--- src/rtl/eth_rx_pkg.sv ---
// Shared definitions for the ethernet receive frame controller: FSM states,
// broadcast address and status-word field positions.
package eth_rx_pkg;

  typedef enum logic [1:0] {
    IDLE,
    HDR,
    STREAM,
    DROP
  } state_t;

  localparam logic [47:0] ETH_BCAST_ADDR = 48'hffff_ffff_ffff;

  localparam int unsigned ERR_BIT    = 15;
  localparam int unsigned CNT_MSB    = 14;
  localparam int unsigned WORD_SHIFT = 3;

endpackage

--- src/rtl/eth_rx_skid.sv ---
// Two-entry valid/ready buffer for frame words (64-bit data + last flag).
// free reports the entries available this cycle, crediting a same-cycle pop.
module eth_rx_skid (
  input  logic        clk,
  input  logic        rst_n,
  input  logic        in_valid,
  input  logic [63:0] in_data,
  input  logic        in_last,
  output logic        out_valid,
  input  logic        out_ready,
  output logic [63:0] out_data,
  output logic        out_last,
  output logic [1:0]  free
);

  logic [64:0] e0, e1;
  logic [1:0]  count;
  logic        pop;

  assign pop       = out_valid && out_ready;
  assign out_valid = (count != 2'd0);
  assign out_data  = e0[63:0];
  assign out_last  = e0[64];
  assign free      = 2'd2 - count + {1'b0, pop};

  // e0 is always the head, so a stalled head never moves.
  always_ff @(posedge clk or negedge rst_n) begin
    if (!rst_n) begin
      e0    <= '0;
      e1    <= '0;
      count <= '0;
    end else begin
      case ({in_valid, pop})
        2'b10: begin
          if (count == 2'd0) e0 <= {in_last, in_data};
          else               e1 <= {in_last, in_data};
          count <= count + 2'd1;
        end
        2'b01: begin
          e0    <= e1;
          count <= count - 2'd1;
        end
        2'b11: begin
          if (count == 2'd1) begin
            e0 <= {in_last, in_data};
          end else begin
            e0 <= e1;
            e1 <= {in_last, in_data};
          end
        end
        default: ;
      endcase
    end
  end

endmodule

--- src/rtl/eth_rx_frame_ctrl.sv ---
// Drains the receive MAC status/data FIFOs: delivers good frames, discards bad ones.
// Optional destination-address filter enabled by defining ETH_RX_MAC_FILTER_EN.
module eth_rx_frame_ctrl
  import eth_rx_pkg::*;
#(
  parameter int unsigned MIN_WORDS = 8,
  parameter logic [47:0] MAC_ADDR  = 48'h000000000000
) (
  input  logic        clk,
  input  logic        rst_n,
  output logic        ctl_rd_en_out,
  input  logic [15:0] ctl_rd_d_in,
  input  logic        ctl_rd_empty_in,
  output logic        data_rd_en_out,
  input  logic [63:0] data_rd_d_in,
  input  logic        data_rd_empty_in,
  output logic        out_valid,
  input  logic        out_ready,
  output logic [63:0] out_data,
  output logic        out_last,
  output logic [15:0] frames_ok_out,
  output logic [15:0] frames_drop_out
);

  state_t      state, state_nx;
  logic [11:0] remaining, hdr_words;
  logic        hdr_drop, rd_pending, rd_pending_last;
  logic        done_ok, done_drop, issue_ok, reject, sk_pop;
  logic        sk_in_valid, sk_in_last;
  logic [63:0] sk_in_data;
  logic [1:0]  sk_free, inflight;

  assign hdr_words = ctl_rd_d_in[CNT_MSB:WORD_SHIFT];
  assign hdr_drop  = ctl_rd_d_in[ERR_BIT] || (32'(hdr_words) < MIN_WORDS) || (hdr_words == 12'd0);
  assign sk_pop    = out_valid && out_ready;

`ifdef ETH_RX_MAC_FILTER_EN
  logic        pre, hold_valid, hold_last, hold_push;
  logic [63:0] hold_data;

  assign reject    = hold_valid && (hold_data[63:16] != MAC_ADDR) && (hold_data[63:16] != ETH_BCAST_ADDR);
  assign hold_push = hold_valid && !reject;
  // Only the first read may be outstanding until the held word is judged.
  assign issue_ok    = !pre || (!rd_pending && !hold_valid) || hold_push;
  assign sk_in_valid = (state == STREAM) && (hold_push || (rd_pending && !pre));
  assign sk_in_data  = hold_push ? hold_data : data_rd_d_in;
  assign sk_in_last  = hold_push ? hold_last : rd_pending_last;
  assign inflight    = {1'b0, rd_pending} + {1'b0, hold_push};

  always_ff @(posedge clk or negedge rst_n) begin
    if (!rst_n) begin
      pre        <= 1'b0;
      hold_valid <= 1'b0;
      hold_last  <= 1'b0;
      hold_data  <= '0;
    end else if (state == HDR) begin
      pre        <= 1'b1;
      hold_valid <= 1'b0;
    end else if ((state == STREAM) && pre) begin
      if (hold_valid) begin
        hold_valid <= 1'b0;
        pre        <= 1'b0;
      end else if (rd_pending) begin
        hold_valid <= 1'b1;
        hold_data  <= data_rd_d_in;
        hold_last  <= rd_pending_last;
      end
    end
  end
`else
  logic unused_cfg;

  assign unused_cfg  = ^MAC_ADDR;
  assign reject      = 1'b0;
  assign issue_ok    = 1'b1;
  assign sk_in_valid = (state == STREAM) && rd_pending;
  assign sk_in_data  = data_rd_d_in;
  assign sk_in_last  = rd_pending_last;
  assign inflight    = {1'b0, rd_pending};
`endif

  always_comb begin
    state_nx       = state;
    ctl_rd_en_out  = 1'b0;
    data_rd_en_out = 1'b0;
    done_ok        = 1'b0;
    done_drop      = 1'b0;
    case (state)
      IDLE: begin
        if (!ctl_rd_empty_in) begin
          ctl_rd_en_out = rst_n;
          state_nx      = HDR;
        end
      end
      HDR: begin
        if (hdr_drop) begin
          if (hdr_words == 12'd0) begin
            done_drop = 1'b1;
            state_nx  = IDLE;
          end else begin
            state_nx = DROP;
          end
        end else begin
          state_nx = STREAM;
        end
      end
      STREAM: begin
        data_rd_en_out = issue_ok && !reject && !data_rd_empty_in &&
                         (remaining != 12'd0) && (sk_free > inflight);
        if (reject) begin
          state_nx = DROP;
        end else if (sk_pop && out_last) begin
          done_ok  = 1'b1;
          state_nx = IDLE;
        end
      end
      DROP: begin
        data_rd_en_out = !data_rd_empty_in && (remaining != 12'd0);
        if ((remaining == 12'd0) && !rd_pending) begin
          done_drop = 1'b1;
          state_nx  = IDLE;
        end
      end
      default: state_nx = IDLE;
    endcase
  end

  always_ff @(posedge clk or negedge rst_n) begin
    if (!rst_n) begin
      state           <= IDLE;
      remaining       <= '0;
      rd_pending      <= 1'b0;
      rd_pending_last <= 1'b0;
      frames_ok_out   <= '0;
      frames_drop_out <= '0;
    end else begin
      state <= state_nx;
      if (state == HDR)        remaining <= hdr_words;
      else if (data_rd_en_out) remaining <= remaining - 12'd1;
      rd_pending      <= data_rd_en_out;
      rd_pending_last <= data_rd_en_out && (remaining == 12'd1);
      if (done_ok)   frames_ok_out   <= frames_ok_out + 16'd1;
      if (done_drop) frames_drop_out <= frames_drop_out + 16'd1;
    end
  end

  eth_rx_skid u_skid (
    .clk       (clk),
    .rst_n     (rst_n),
    .in_valid  (sk_in_valid),
    .in_data   (sk_in_data),
    .in_last   (sk_in_last),
    .out_valid (out_valid),
    .out_ready (out_ready),
    .out_data  (out_data),
    .out_last  (out_last),
    .free      (sk_free)
  );

endmodule
--- config.mk ---
export PLATFORM = ihp-sg13g2
export DESIGN_NAME = eth_rx_frame_ctrl
export DESIGN_NICKNAME = d
export VERILOG_FILES = /design/src/rtl/eth_rx_pkg.sv /design/src/rtl/eth_rx_skid.sv /design/src/rtl/eth_rx_frame_ctrl.sv
export SDC_FILE = /design/constraint.sdc
export NUM_CORES = 1
export LEC_CHECK = 0
export BUFFER_PORTS_ARGS = -buffer_cell sg13g2_buf_4
export CAP_MARGIN = 10
export CORE_AREA = 20 20 181 184
export DETAILED_ROUTE_END_ITERATION = 8
export DIE_AREA = 0 0 201 204
export PLACE_DENSITY = 0.9
export SYNTH_ARGS = -nofsm -noshare
export SYNTH_HDL_FRONTEND = slang
export SYNTH_SLANG_ARGS = --single-unit
--- constraint.sdc ---
create_clock -name clk -period 4.55 [get_ports clk]
set_clock_uncertainty 0.1 [all_clocks]
set_input_delay 0.91 -clock clk [delete_from_list [all_inputs] [get_ports clk]]
set_output_delay 0.91 -clock clk [all_outputs]
set_load 0.005 [all_outputs]
==> results of run 1 <==
## metal layers
metal / global-route usage [%] / part of all wire, % / vias up
Metal5: 0 / 0 / -
Metal4: 0 / 1.8 / 0
Metal3: 14.0 / 41 / 113
Metal2: 25.5 / 57 / 2642
Metal1: - / - / 2877
## final timing paths
check	start	end	slack [ns]	cells after the start
setup reg to reg	state[1]	u_skid.e0[20]	2.47	9
hold reg to reg	frames_drop_out[15]	frames_drop_out[15]	0.18	1
max in group asynchronous	rst_n	u_skid.e0[36]	2.47	6
hold / removal	frames_drop_out[15]	frames_drop_out[15]	0.18	1
min in group asynchronous	rst_n	u_skid.e0[12]	0.67	1
setup / recovery	out_ready	data_rd_en_out	1.74	7
## stage by stage
| step | hold slack, ns | util [%] | std cells | total power [mW] | worst slack (ns) |
|---|---|---|---|---|---|
| after floorplan | 0.163 | - | 619 | 3.82 | 2.03 |
| after global placement | 0.171 | 69.1 | 829 | 4.33 | 1.80 |
| after detailed placement | 0.174 | 69.1 | 829 | 4.40 | 1.75 |
| after CTS | 0.178 | 75.2 | 890 | 5.98 | 1.75 |
| after global routing | 0.196 | 75.2 | 890 | 6.18 | 1.67 |
| final | 0.176 | 75.2 | 890 | 5.95 | 1.74 |
## synth_stat cells, drive strengths merged
cell,count
and3,6
nor3,10
or2,2
nand3b,1
or4,4
a221oi,7
o21ai,12
nor2,21
xnor2,21
and4,7
dfrbpq,180
buf,37
mux2,198
inv,17
nand3,11
a21o,1
a22oi,5
and2,6
nand2,26
nor2b,8
nor4,8
xor2,13
nand4,3
nand2b,5
a21oi,10
## cell families (layout without fill, tap and decap cells)
family	Yosys count	in the layout
buffers and inverters	54	325
flip-flops	180	180
XOR/XNOR	34	34
multiplexers	198	198
AND/OR/NAND/NOR	118	118
AO/OA/AOI/OAI	35	35
## state kept, by name, summed over array words and instances, names as in the netlist
signal	count
state	2
u_skid.e1	65
rd_pending_last	1
u_skid.e0	65
rd_pending	1
u_skid.count	2
frames_ok_out	16
frames_drop_out	16
remaining	12
## cell type report
class | instances | area share (%)
timing repair buffer | 247 | 16.2
clock buffer | 49 | 7.83
sequential | 180 | 45.9
inverter | 17 | 0.482
multi-input combinational | 385 | 29.2
clock inverter | 12 | 0.340
## power groups by stage
stage | Combinational [mW] | Sequential, mW | Clock (mW)
2_1_floorplan | 0.763 | 3.05 | 0
3_3_place_gp | 1.22 | 3.11 | 0
3_5_place_dp | 1.27 | 3.13 | 0
4_1_cts | 1.29 | 3.13 | 1.56
5_1_grt | 1.38 | 3.17 | 1.63
6_report | 1.28 | 3.13 | 1.55
## worst max-delay path: stages
cell and delay (ns):
buf_4 0.08, buf_1 0.15, nand2b_1 0.11, a221oi_1 0.20, nor2_1 0.10, nor2_2 0.12
buf_4 0.12
==> results.md, run 1 <==
* Status: complete, but fails checks
* Failing checks: fanout limit
* Area Growth Syn to Fin at 28.0%
* Pins over their fanout limit at 1
* Post_cts resized at 0
* CTS tree: built
* # IOs at 185
* Drt total wl at 29,400 um
* Worst-Skew Late Latency at 0.37 ns
* Worst-path clk slew at 0.03 ns
* Core Area at 25,500 um2
* Most frequent cells in the layout: 198 x mux2_1, 181 x buf_4, 180 x dfrbpq_1
* Final Hold Fails at 0
* Area after DPL at 17,600 um2
* Root Driver: buf_8
* Total negative slack at 0 ns
* Distinct cells, synth at 35
* Wire per inst at 33.0 um
* Share of layout cells above drive strength 1 at 27.2%
* Buffers on Ports at 181
* Arr. time, crit path at 1.80 ns
* Compound-Gate Fraction of Synth Area at 2.49%
* Worst Tran Pin Value at 0.431 ns
* Die Wd at 201 um
* Syn_area_per_cell at 24.2 um2
* Die height at 204 um
* VDD IR max at 3.77 mV
* Vias in the first global route at 6,079
* Seq/Total Area, Yosys at 58.8%
* Initial antenna violation count at 0
* Syn_nets at 704
* RSZ-0062 raised after global routing: no
* Mapped cell area at 15,000 um2
* Via count at 5,632
* Pwr dens at 310 nW/um2
* Flop pwr share at 52.6%
* HPWL Detailed at 22,200 um
* Xor and xnor area share after synthesis at 3.29%
* Largest cells by area after synthesis: dfrbpq_1 59%, mux2_1 24%, xnor2_1 2.0%
* Filler instances at 948
* CP Data Required Time at 3.54 ns
* Critical path type: input port to output pin
* Total GRT Usage at 9.59%
* Area occupied by multi-input gates at 5610 um2
* DR WL Metal3 at 12,000 um
* Area leader, netlist: dfrbpq_1
* FF+latch area at 8820 um2
* DRT iter0 DRCs at 308
* Leak pwr at 582 nW
* YS warnings at 1
* Combinational share of power at 21.4%
* GR Overflow Total at 0
* Final Setup Violations at 0
* Die Area at 41,000 um2
* Pin count of the biggest net entering global routing at 17
* Clk network pwr share at 26.0%
* Post-route cell area at 19,200 um2
* GP Congestion at 0.582
* Max-cap violations at 0
* N_diodes at 0
* # nets final at 965
* Num rows at 42
* Post-CTS setup repair buffer count at 0
* P_sw at 1.20 mW
* CTS sink cnt at 180
* CP endpoint kind: output pin
* Starting Density at 58.7%
* Top cell type's share of synthesized area at 58.8%
* Hold Buf Count CTS at 0
* Worst hold path type: register to register
* Vias/cell at 6.33
* DR pass1 iterations at 4
* Crit path time final at 2.81 ns
* CP max FO at 8
* Routed wl Metal4 at 540 um
* Crit start category: input port
* Max Slew Vio Count at 0
* Main combinational cell family by area after synthesis: multiplexers
* Tap Cells at 0
* Simple-gate share of the synthesized area at 7.68%
* First-pass GRT wire length at 45,200 um
* DRT Metal2 WL at 16,800 um
* Int Pwr at 4.75 mW
* Tcrit/Tclk final at 61.7%
* Max_slew headroom at 82.8%
* Max Freq at 356 MHz
* Most common cell after layout, fill and taps aside: mux2_1
* Gate Count Post-Synth at 619
* Synth Register Bits at 180
* Final ANT Viol Nets at 0
* Residual DRC at 0
* Sw Ratio at 20.2%
* Maximum clock path buffer count at 3
* H-tree depth at 5
* Multiplexer share of the synthesized area at 24.0%
* CTS buffer count at 49
No activity file was read; power rests on OpenSTA's default activity.
==> run 2: changes to the inputs <==
Settings changed: CORE_AREA 20 20 181 184 to 20 20 187 190, DIE_AREA 0 0 201 204 to 0 0 207 210, PLACE_DENSITY 0.9 to 0.85.
Clock period 4.55 ns to 2.6 ns, I/O delays scaled along.
==> run 2 against run 1 <==
Effect of this change:
- the run still ends with fanout limit unresolved
- register-to-register slack worse by 1.7 ns
- count of clock-buffer cells in the layout stayed put
- cell area is 0.41% higher
- critical endpoint unchanged
- largest cell class unchanged
- critical path type is now register to output pin
- first-iteration DRC count is 11% higher
- combinational power is 75% higher
- wire length is 0.77% lower
- global-route usage is 0.68 points lower
- core utilization is 5.6 points lower
- worst hold slack better by 0.016 ns
- critical path depth is 2 lower
==> results.md, run 2 (synthesis results as in run 1) <==
* WP buf/inv at 1 (was 3)
* DR WL Metal3 at 12,100 um (was 12,000 um)
* DRT Metal2 WL at 16,500 um (was 16,800 um)
* CP max FO at 8 (unchanged)
* Crit start category: register (was input port)
* Total GRT Usage at 8.91% (was 9.59%)
* Max Freq at 491 MHz
* Die Wd at 207 um (was 201 um)
* Initial antenna violation count at 0 (unchanged)
* Crit-path cells: nor4_1, nand3_1, nand2_1, nor2_2, buf_4 (was buf_4, buf_1, nand2b_1, a221oi_1, nor2_1, nor2_2, buf_4)
* Num rows at 44 (was 42)
* GR Overflow Total at 0 (unchanged)
* Most frequent cells in the layout: 198 x mux2_1, 182 x buf_4, 180 x dfrbpq_1 (was 198 x mux2_1, 181 x buf_4, 180 x dfrbpq_1)
* Max-cap violations at 0 (unchanged)
* Total negative slack at 0 ns (unchanged)
* RSZ-0062 raised after global routing: no (unchanged)
* Final Setup Violations at 0 (unchanged)
* Maximum clock path buffer count at 3 (unchanged)
* Area Growth Syn to Fin at 28.5% (was 28.0%)
* Area after DPL at 17,700 um2 (was 17,600 um2)
* Vias in the first global route at 6,141 (was 6,079)
* # nets final at 974 (was 965)
* Pin count of the biggest net entering global routing at 17 (unchanged)
* Worst-Skew Late Latency at 0.37 ns (about the same)
* CP Data Required Time at 1.98 ns (was 3.54 ns)
* Final Hold Fails at 0 (unchanged)
* DR pass1 iterations at 4 (unchanged)
* Vias/cell at 6.33 (about the same)
* Regs by FF count: u_skid.e0 x65, u_skid.e1 x65 (unchanged)
* Via count at 5,694 (was 5,632)
* Core Area at 27,700 um2 (was 25,500 um2)
* First-pass GRT wire length at 44,800 um (was 45,200 um)
* Starting Density at 54.1% (was 58.7%)
* Die height at 210 um (was 204 um)
* Critical path type: register to output pin (was input port to output pin)
* Status: complete, but fails checks (unchanged)
* Tcrit/Tclk final at 78.3%
* Critical-path top delay cell: nor4_1 (was a221oi_1)
* Largest delay contributor family on the critical path: simple AND/OR/NAND/NOR gates (was buffers and inverters)
* Pins over their fanout limit at 1 (unchanged)
* Share of layout cells above drive strength 1 at 27.4% (was 27.2%)
* Metal3 Use GR at 13.2% (was 14.0%)
* Worst hold path type: register to register (unchanged)
* N_diodes at 0 (unchanged)
* H-tree depth at 5 (unchanged)
* CTS sink cnt at 180 (unchanged)
* Worst Tran Pin Value at 0.349 ns (was 0.431 ns)
* Die Area at 43,500 um2 (was 41,000 um2)
* Post-CTS setup repair buffer count at 0 (unchanged)
* Routed wl Metal4 at 509 um (was 540 um)
* Arr. time, crit path at 1.42 ns (was 1.80 ns)
* Max_slew headroom at 86.1% (was 82.8%)
* Wire per inst at 32.5 um (was 33.0 um)
* Root Driver: buf_8 (unchanged)
* Tap Cells at 0 (unchanged)
* Largest stage delay, worst path at 0.34 ns (was 0.20 ns)
* Final ANT Viol Nets at 0 (unchanged)
* Leak pwr at 709 nW (was 582 nW)
* CTS buffer count at 49 (unchanged)
* Max Slew Vio Count at 0 (unchanged)
* Most common cell after layout, fill and taps aside: mux2_1 (unchanged)
* GP Congestion at 0.566 (was 0.582)
* # IOs at 185 (unchanged)
* DRT iter0 DRCs at 343 (was 308)
* Worst-path clk slew at 0.03 ns (about the same)
* GR peak layer: Metal2 (unchanged)
* VDD IR max at 6.43 mV (was 3.77 mV)
* Post_cts resized at 0 (unchanged)
* Drt total wl at 29,200 um (was 29,400 um)
* HPWL Detailed at 22,400 um (was 22,200 um)
* Failing checks: fanout limit (unchanged)
* Buffers on Ports at 181 (unchanged)
* CTS tree: built (unchanged)
* Hold Buf Count CTS at 0 (unchanged)
* Residual DRC at 0 (unchanged)
* Metal4 usage at 0.0504% (was 0%)
* Crit path time final at 2.04 ns
* Post-route cell area at 19,300 um2 (was 19,200 um2)
* Metal2 Usage GRT at 23.4% (was 25.5%)
* CP endpoint kind: output pin (unchanged)
* Pwr dens at 541 nW/um2 (was 310 nW/um2)
run 2: cell count changes in the layout (fill, tap and decap cells not counted):
cell,previous run,this run
buf_4,181,182
buf_1,66,71
buf_2,0,3
run 2: final cells by class:
cell class,count,area (um2)
Timing Repair Buffer,256,3180
Sequential cell,180,8820
Clock buffer,49,1500
Inverter,17,92.5
Fill cell,1130,8430
Clock inverter,12,65.3
Multi-Input combinational cell,385,5610
run 2: routing by layer:
layer   vias up  part of all wire [%]
Metal3      106                    42
Metal2     2703                    57
Metal5        -                 0.014
Metal1     2883                     -
Metal4        2                   1.7
run 2: final timing paths:
check,startpoint,endpoint,slack (ns),depth (start not counted)
max in group asynchronous,rst_n,u_skid.e0[33],1.20,5
max,remaining[1],data_rd_en_out,0.56,5
min,frames_ok_out[15],frames_ok_out[15],0.19,1
max reg2reg,state[1],u_skid.e0[33],0.74,7
min in group asynchronous,rst_n,u_skid.e0[27],0.47,2
min reg2reg,frames_ok_out[15],frames_ok_out[15],0.19,1
run 2: per-stage QoR:
step           utilization, %  setup WS [ns]  hold slack [ns]  instances  power (mW)
2_1_floorplan               -          0.859            0.163        619        6.68
3_3_place_gp             63.9          0.633            0.171        838        7.61
3_5_place_dp             63.9          0.588            0.176        838        7.73
4_1_cts                  69.6          0.572            0.194        899        10.5
5_1_grt                  69.6          0.457            0.199        899        10.8
6_report                 69.6          0.563            0.192        899        10.4
run 2: report_power, final:
group	switching, mW	total (mW)	internal [mW]
Clock	0.879	2.72	1.84
Combinational	0.809	2.24	1.43
Sequential	0.406	5.47	5.06
Total	2.09	10.4	8.33
==> run 3: changes to the inputs <==
Settings changed: ABC_AREA set to 1.
Clock period 2.6 ns to 2 ns, I/O delays scaled along.
==> run 3 against run 2 <==
Effect of this change:
- synthesized area is 0.11% lower
- first-iteration DRC count is 20% lower
- sequential power is 33% higher
- the flow still finishes with violations (fanout limit)
- flip-flop and latch count stayed put
- total power is 35% higher
- via count is 27% higher
- worst hold slack worse by 0.076 ns
- worst setup slack worse by 0.48 ns
- non-clock buffer count is 42 higher
- critical path depth is 3 higher
- count of clock-buffer cells in the layout stayed put
==> results.md, run 3 <==
* Worst flop-to-flop path startpoint: state[1] (unchanged)
* Final Hold Fails at 0 (unchanged)
* DR WL Metal3 at 14,000 um (was 12,100 um)
* Die height at 210 um (unchanged)
* Most frequent cells in the layout: 185 x buf_4, 180 x dfrbpq_1, 157 x o21ai_1 (was 198 x mux2_1, 182 x buf_4, 180 x dfrbpq_1)
* Critical path's most frequent cell: nor2_2
* Drt total wl at 31,100 um (was 29,200 um)
* Pin count of the biggest net entering global routing at 17 (unchanged)
* Crit path time final at 1.92 ns
* Leak pwr at 668 nW (was 709 nW)
* Max_slew headroom at 84.2% (was 86.1%)
* Total GRT Usage at 9.53% (was 8.91%)
* Distinct cells, synth at 27 (was 35)
* VDD IR max at 8.65 mV (was 6.43 mV)
* DRT Metal2 WL at 16,500 um (about the same)
* Xor and xnor area share after synthesis at 3.00% (was 3.29%)
* GR Overflow Total at 0 (unchanged)
* Starting Density at 54.1% (about the same)
* Die Area at 43,500 um2 (unchanged)
* # IOs at 185 (unchanged)
* YS warnings at 1 (unchanged)
* Root Driver: buf_8 (unchanged)
* Most frequent cell after synthesis: dfrbpq_1 (was mux2_1)
* Initial antenna violation count at 0 (unchanged)
* Hold slack at 0.116 ns (was 0.192 ns)
* Crit start category: register (unchanged)
* # nets final at 1,319 (was 974)
* Routed wl Metal4 at 538 um (was 509 um)
* Final ANT Viol Nets at 0 (unchanged)
* Max Slew Vio Count at 0 (unchanged)
* Post-route cell area at 19,900 um2 (was 19,300 um2)
* Area leader, netlist: dfrbpq_1 (unchanged)
* Buffers on Ports at 181 (unchanged)
* CP Data Required Time at 1.50 ns (was 1.98 ns)
* Core Area at 27,700 um2 (unchanged)
* Final Setup Violations at 0 (unchanged)
* Most common cell after layout, fill and taps aside: buf_4 (was mux2_1)
* Area after DPL at 18,300 um2 (was 17,700 um2)
* Main combinational cell family by area after synthesis: simple AND/OR/NAND/NOR gates (was multiplexers)
* Die Wd at 207 um (unchanged)
* Setup crit start: remaining[3] (was remaining[1])
* Hold Buf Count CTS at 0 (unchanged)
* GP Congestion at 0.541 (was 0.566)
* Largest cells by area after synthesis: dfrbpq_1 59%, o21ai_1 9.5%, nor2_1 7.6% (was dfrbpq_1 59%, mux2_1 24%, xnor2_1 2.0%)
* Share of layout cells above drive strength 1 at 22.0% (was 27.4%)
* Multiplexer share of the synthesized area at 0% (was 24.0%)
* Vias/cell at 5.80 (was 6.33)
* HPWL Detailed at 23,700 um (was 22,400 um)
* CTS tree: built (unchanged)
* Worst-Skew Late Latency at 0.37 ns (about the same)
* Gate Count Post-Synth at 935 (was 619)
* Maximum clock path buffer count at 3 (unchanged)
* Crit-path cells: nor3_2, nand3_1, nor2_2, inv_2, nor2_2, nor2_2, buf_1, buf_4 (was nor4_1, nand3_1, nand2_1, nor2_2, buf_4)
* CTS buffer count at 49 (unchanged)
* Simple-gate share of the synthesized area at 16.8% (was 7.68%)
* Num rows at 44 (unchanged)
* Largest stage delay, worst path at 0.21 ns (was 0.34 ns)
* Pwr dens at 708 nW/um2 (was 541 nW/um2)
* Worst Tran Pin Value at 0.396 ns (was 0.349 ns)
* Design Power at 14.1 mW (was 10.4 mW)
* Via count at 7,217 (was 5,694)
* Max-cap violations at 0 (unchanged)
* CP endpoint kind: output pin (unchanged)
* Status: complete, but fails checks (unchanged)
* Top FF cell, synth: dfrbpq_1 (unchanged)
* Regs by FF count: u_skid.e0 x65, u_skid.e1 x65 (unchanged)
* Critical path type: register to output pin (unchanged)
* Metal4 usage at 0.0705% (was 0.0504%)
* Metal3 Use GR at 15.5% (was 13.2%)
* DRT iter0 DRCs at 274 (was 343)
* CP max FO at 8 (unchanged)
* Top cell type's share of synthesized area at 58.9% (was 58.8%)
* Residual DRC at 0 (unchanged)
* H-tree depth at 5 (unchanged)
* Tap Cells at 0 (unchanged)
* Failing checks: fanout limit (unchanged)
* CTS sink cnt at 180 (unchanged)
* Post_cts resized at 0 (unchanged)
* HP Start: ctl_rd_d_in[12] (was frames_ok_out[15])
* Compound-Gate Fraction of Synth Area at 14.6% (was 2.49%)
* Vias in the first global route at 7,433 (was 6,141)
* Syn_area_per_cell at 16.0 um2 (was 24.2 um2)
* Top cells by count, synth: 180 x dfrbpq_1, 157 x o21ai_1, 156 x nor2_1 (was 198 x mux2_1, 180 x dfrbpq_1, 25 x nand2_1)
* Synth Register Bits at 180 (unchanged)
* Wire per inst at 25.0 um (was 32.5 um)
* Syn_nets at 1,020 (was 704)
* Arr. time, crit path at 1.42 ns (about the same)
* Pins over their fanout limit at 1 (unchanged)
* Mapped cell area at 15,000 um2 (about the same)
* Max Freq at 520 MHz
* First-pass GRT wire length at 49,000 um (was 44,800 um)
* Metal2 Usage GRT at 23.2% (was 23.4%)
* Worst hold path type: input port to register (was register to register)
* Tcrit/Tclk final at 96.1%
* N_diodes at 0 (unchanged)
* DR pass1 iterations at 4 (unchanged)
* Seq/Total Area, Yosys at 58.9% (was 58.8%)
* Area Growth Syn to Fin at 32.8% (was 28.5%)
* Critical-path top delay cell: dfrbpq_1 (was nor4_1)
* Worst-path clk slew at 0.03 ns (about the same)
* GR peak layer: Metal2 (unchanged)
-- run 3: path summary, 6_finish.rpt --
check	endpoint	slack (ns)	cells past startpoint
max reg2reg	u_skid.e0[14]	0.31	13
max in group asynchronous	u_skid.e0[29]	0.90	4
min	remaining[9]	0.12	3
min reg2reg	u_skid.e1[3]	0.19	2
min in group asynchronous	remaining[1]	0.15	1
max	data_rd_en_out	0.08	8
-- run 3: final cells by class --
class | instances | area (um2)
Fill cell | 1163 | 7810
Timing Repair Buffer | 298 | 3760
Multi-Input combinational cell | 597 | 5150
Sequential cell | 180 | 8820
Clock buffer | 49 | 1500
Inverter | 108 | 590
Clock inverter | 12 | 65.3
-- run 3: cells by family (layout without fill, tap and decap cells) --
kind of cell / Yosys count / in the layout
and+or+nand+nor: 328 / 328
buffers and inverters: 158 / 467
AOI/OAI and AO/OA: 238 / 238
xor gates and xnor gates: 31 / 31
DFF: 180 / 180
-- run 3: worst max-delay path, delay by kind of cell (launching register included) --
| family | cells | cell delay (ns) |
|---|---|---|
| DFF | 1 | 0.21 |
| and+or+nand+nor | 5 | 0.54 |
| buffers and inverters | 3 | 0.31 |
-- run 3: through the flow --
stage                     instances  setup slack (ns)  setup TNS (ns)  utilization (%)
after CTS                      1243            0.0853               0             71.8
after detailed placement       1180            0.0513               0             65.9
after global placement         1180             0.154               0             65.9
after global routing           1244           -0.0209         -0.0209             71.8
final                          1244            0.0785               0             71.8
after floorplan                 935             0.514               0                -
-- run 3: layer usage --
layer,share of wire (%),up-vias
Metal3,45,122
Metal2,53,3318
Metal4,1.7,0
Metal1,-,3777
Metal5,0,-
-- run 3: timing repair --
action                                  in CTS  in global routing
setup buffers                                2                  1
hold endpoints to repair                     0                  0
cloned                                       0                  0
pin swaps                                    1                  1
endpoints found under the setup margin       1                  1
-- run 3: report_power, final --
group	switching [mW]	total (mW)	internal (mW)
Combinational	1.63	3.26	1.63
Clock	1.14	3.53	2.39
Sequential	0.532	7.28	6.75
Total	3.30	14.1	10.8
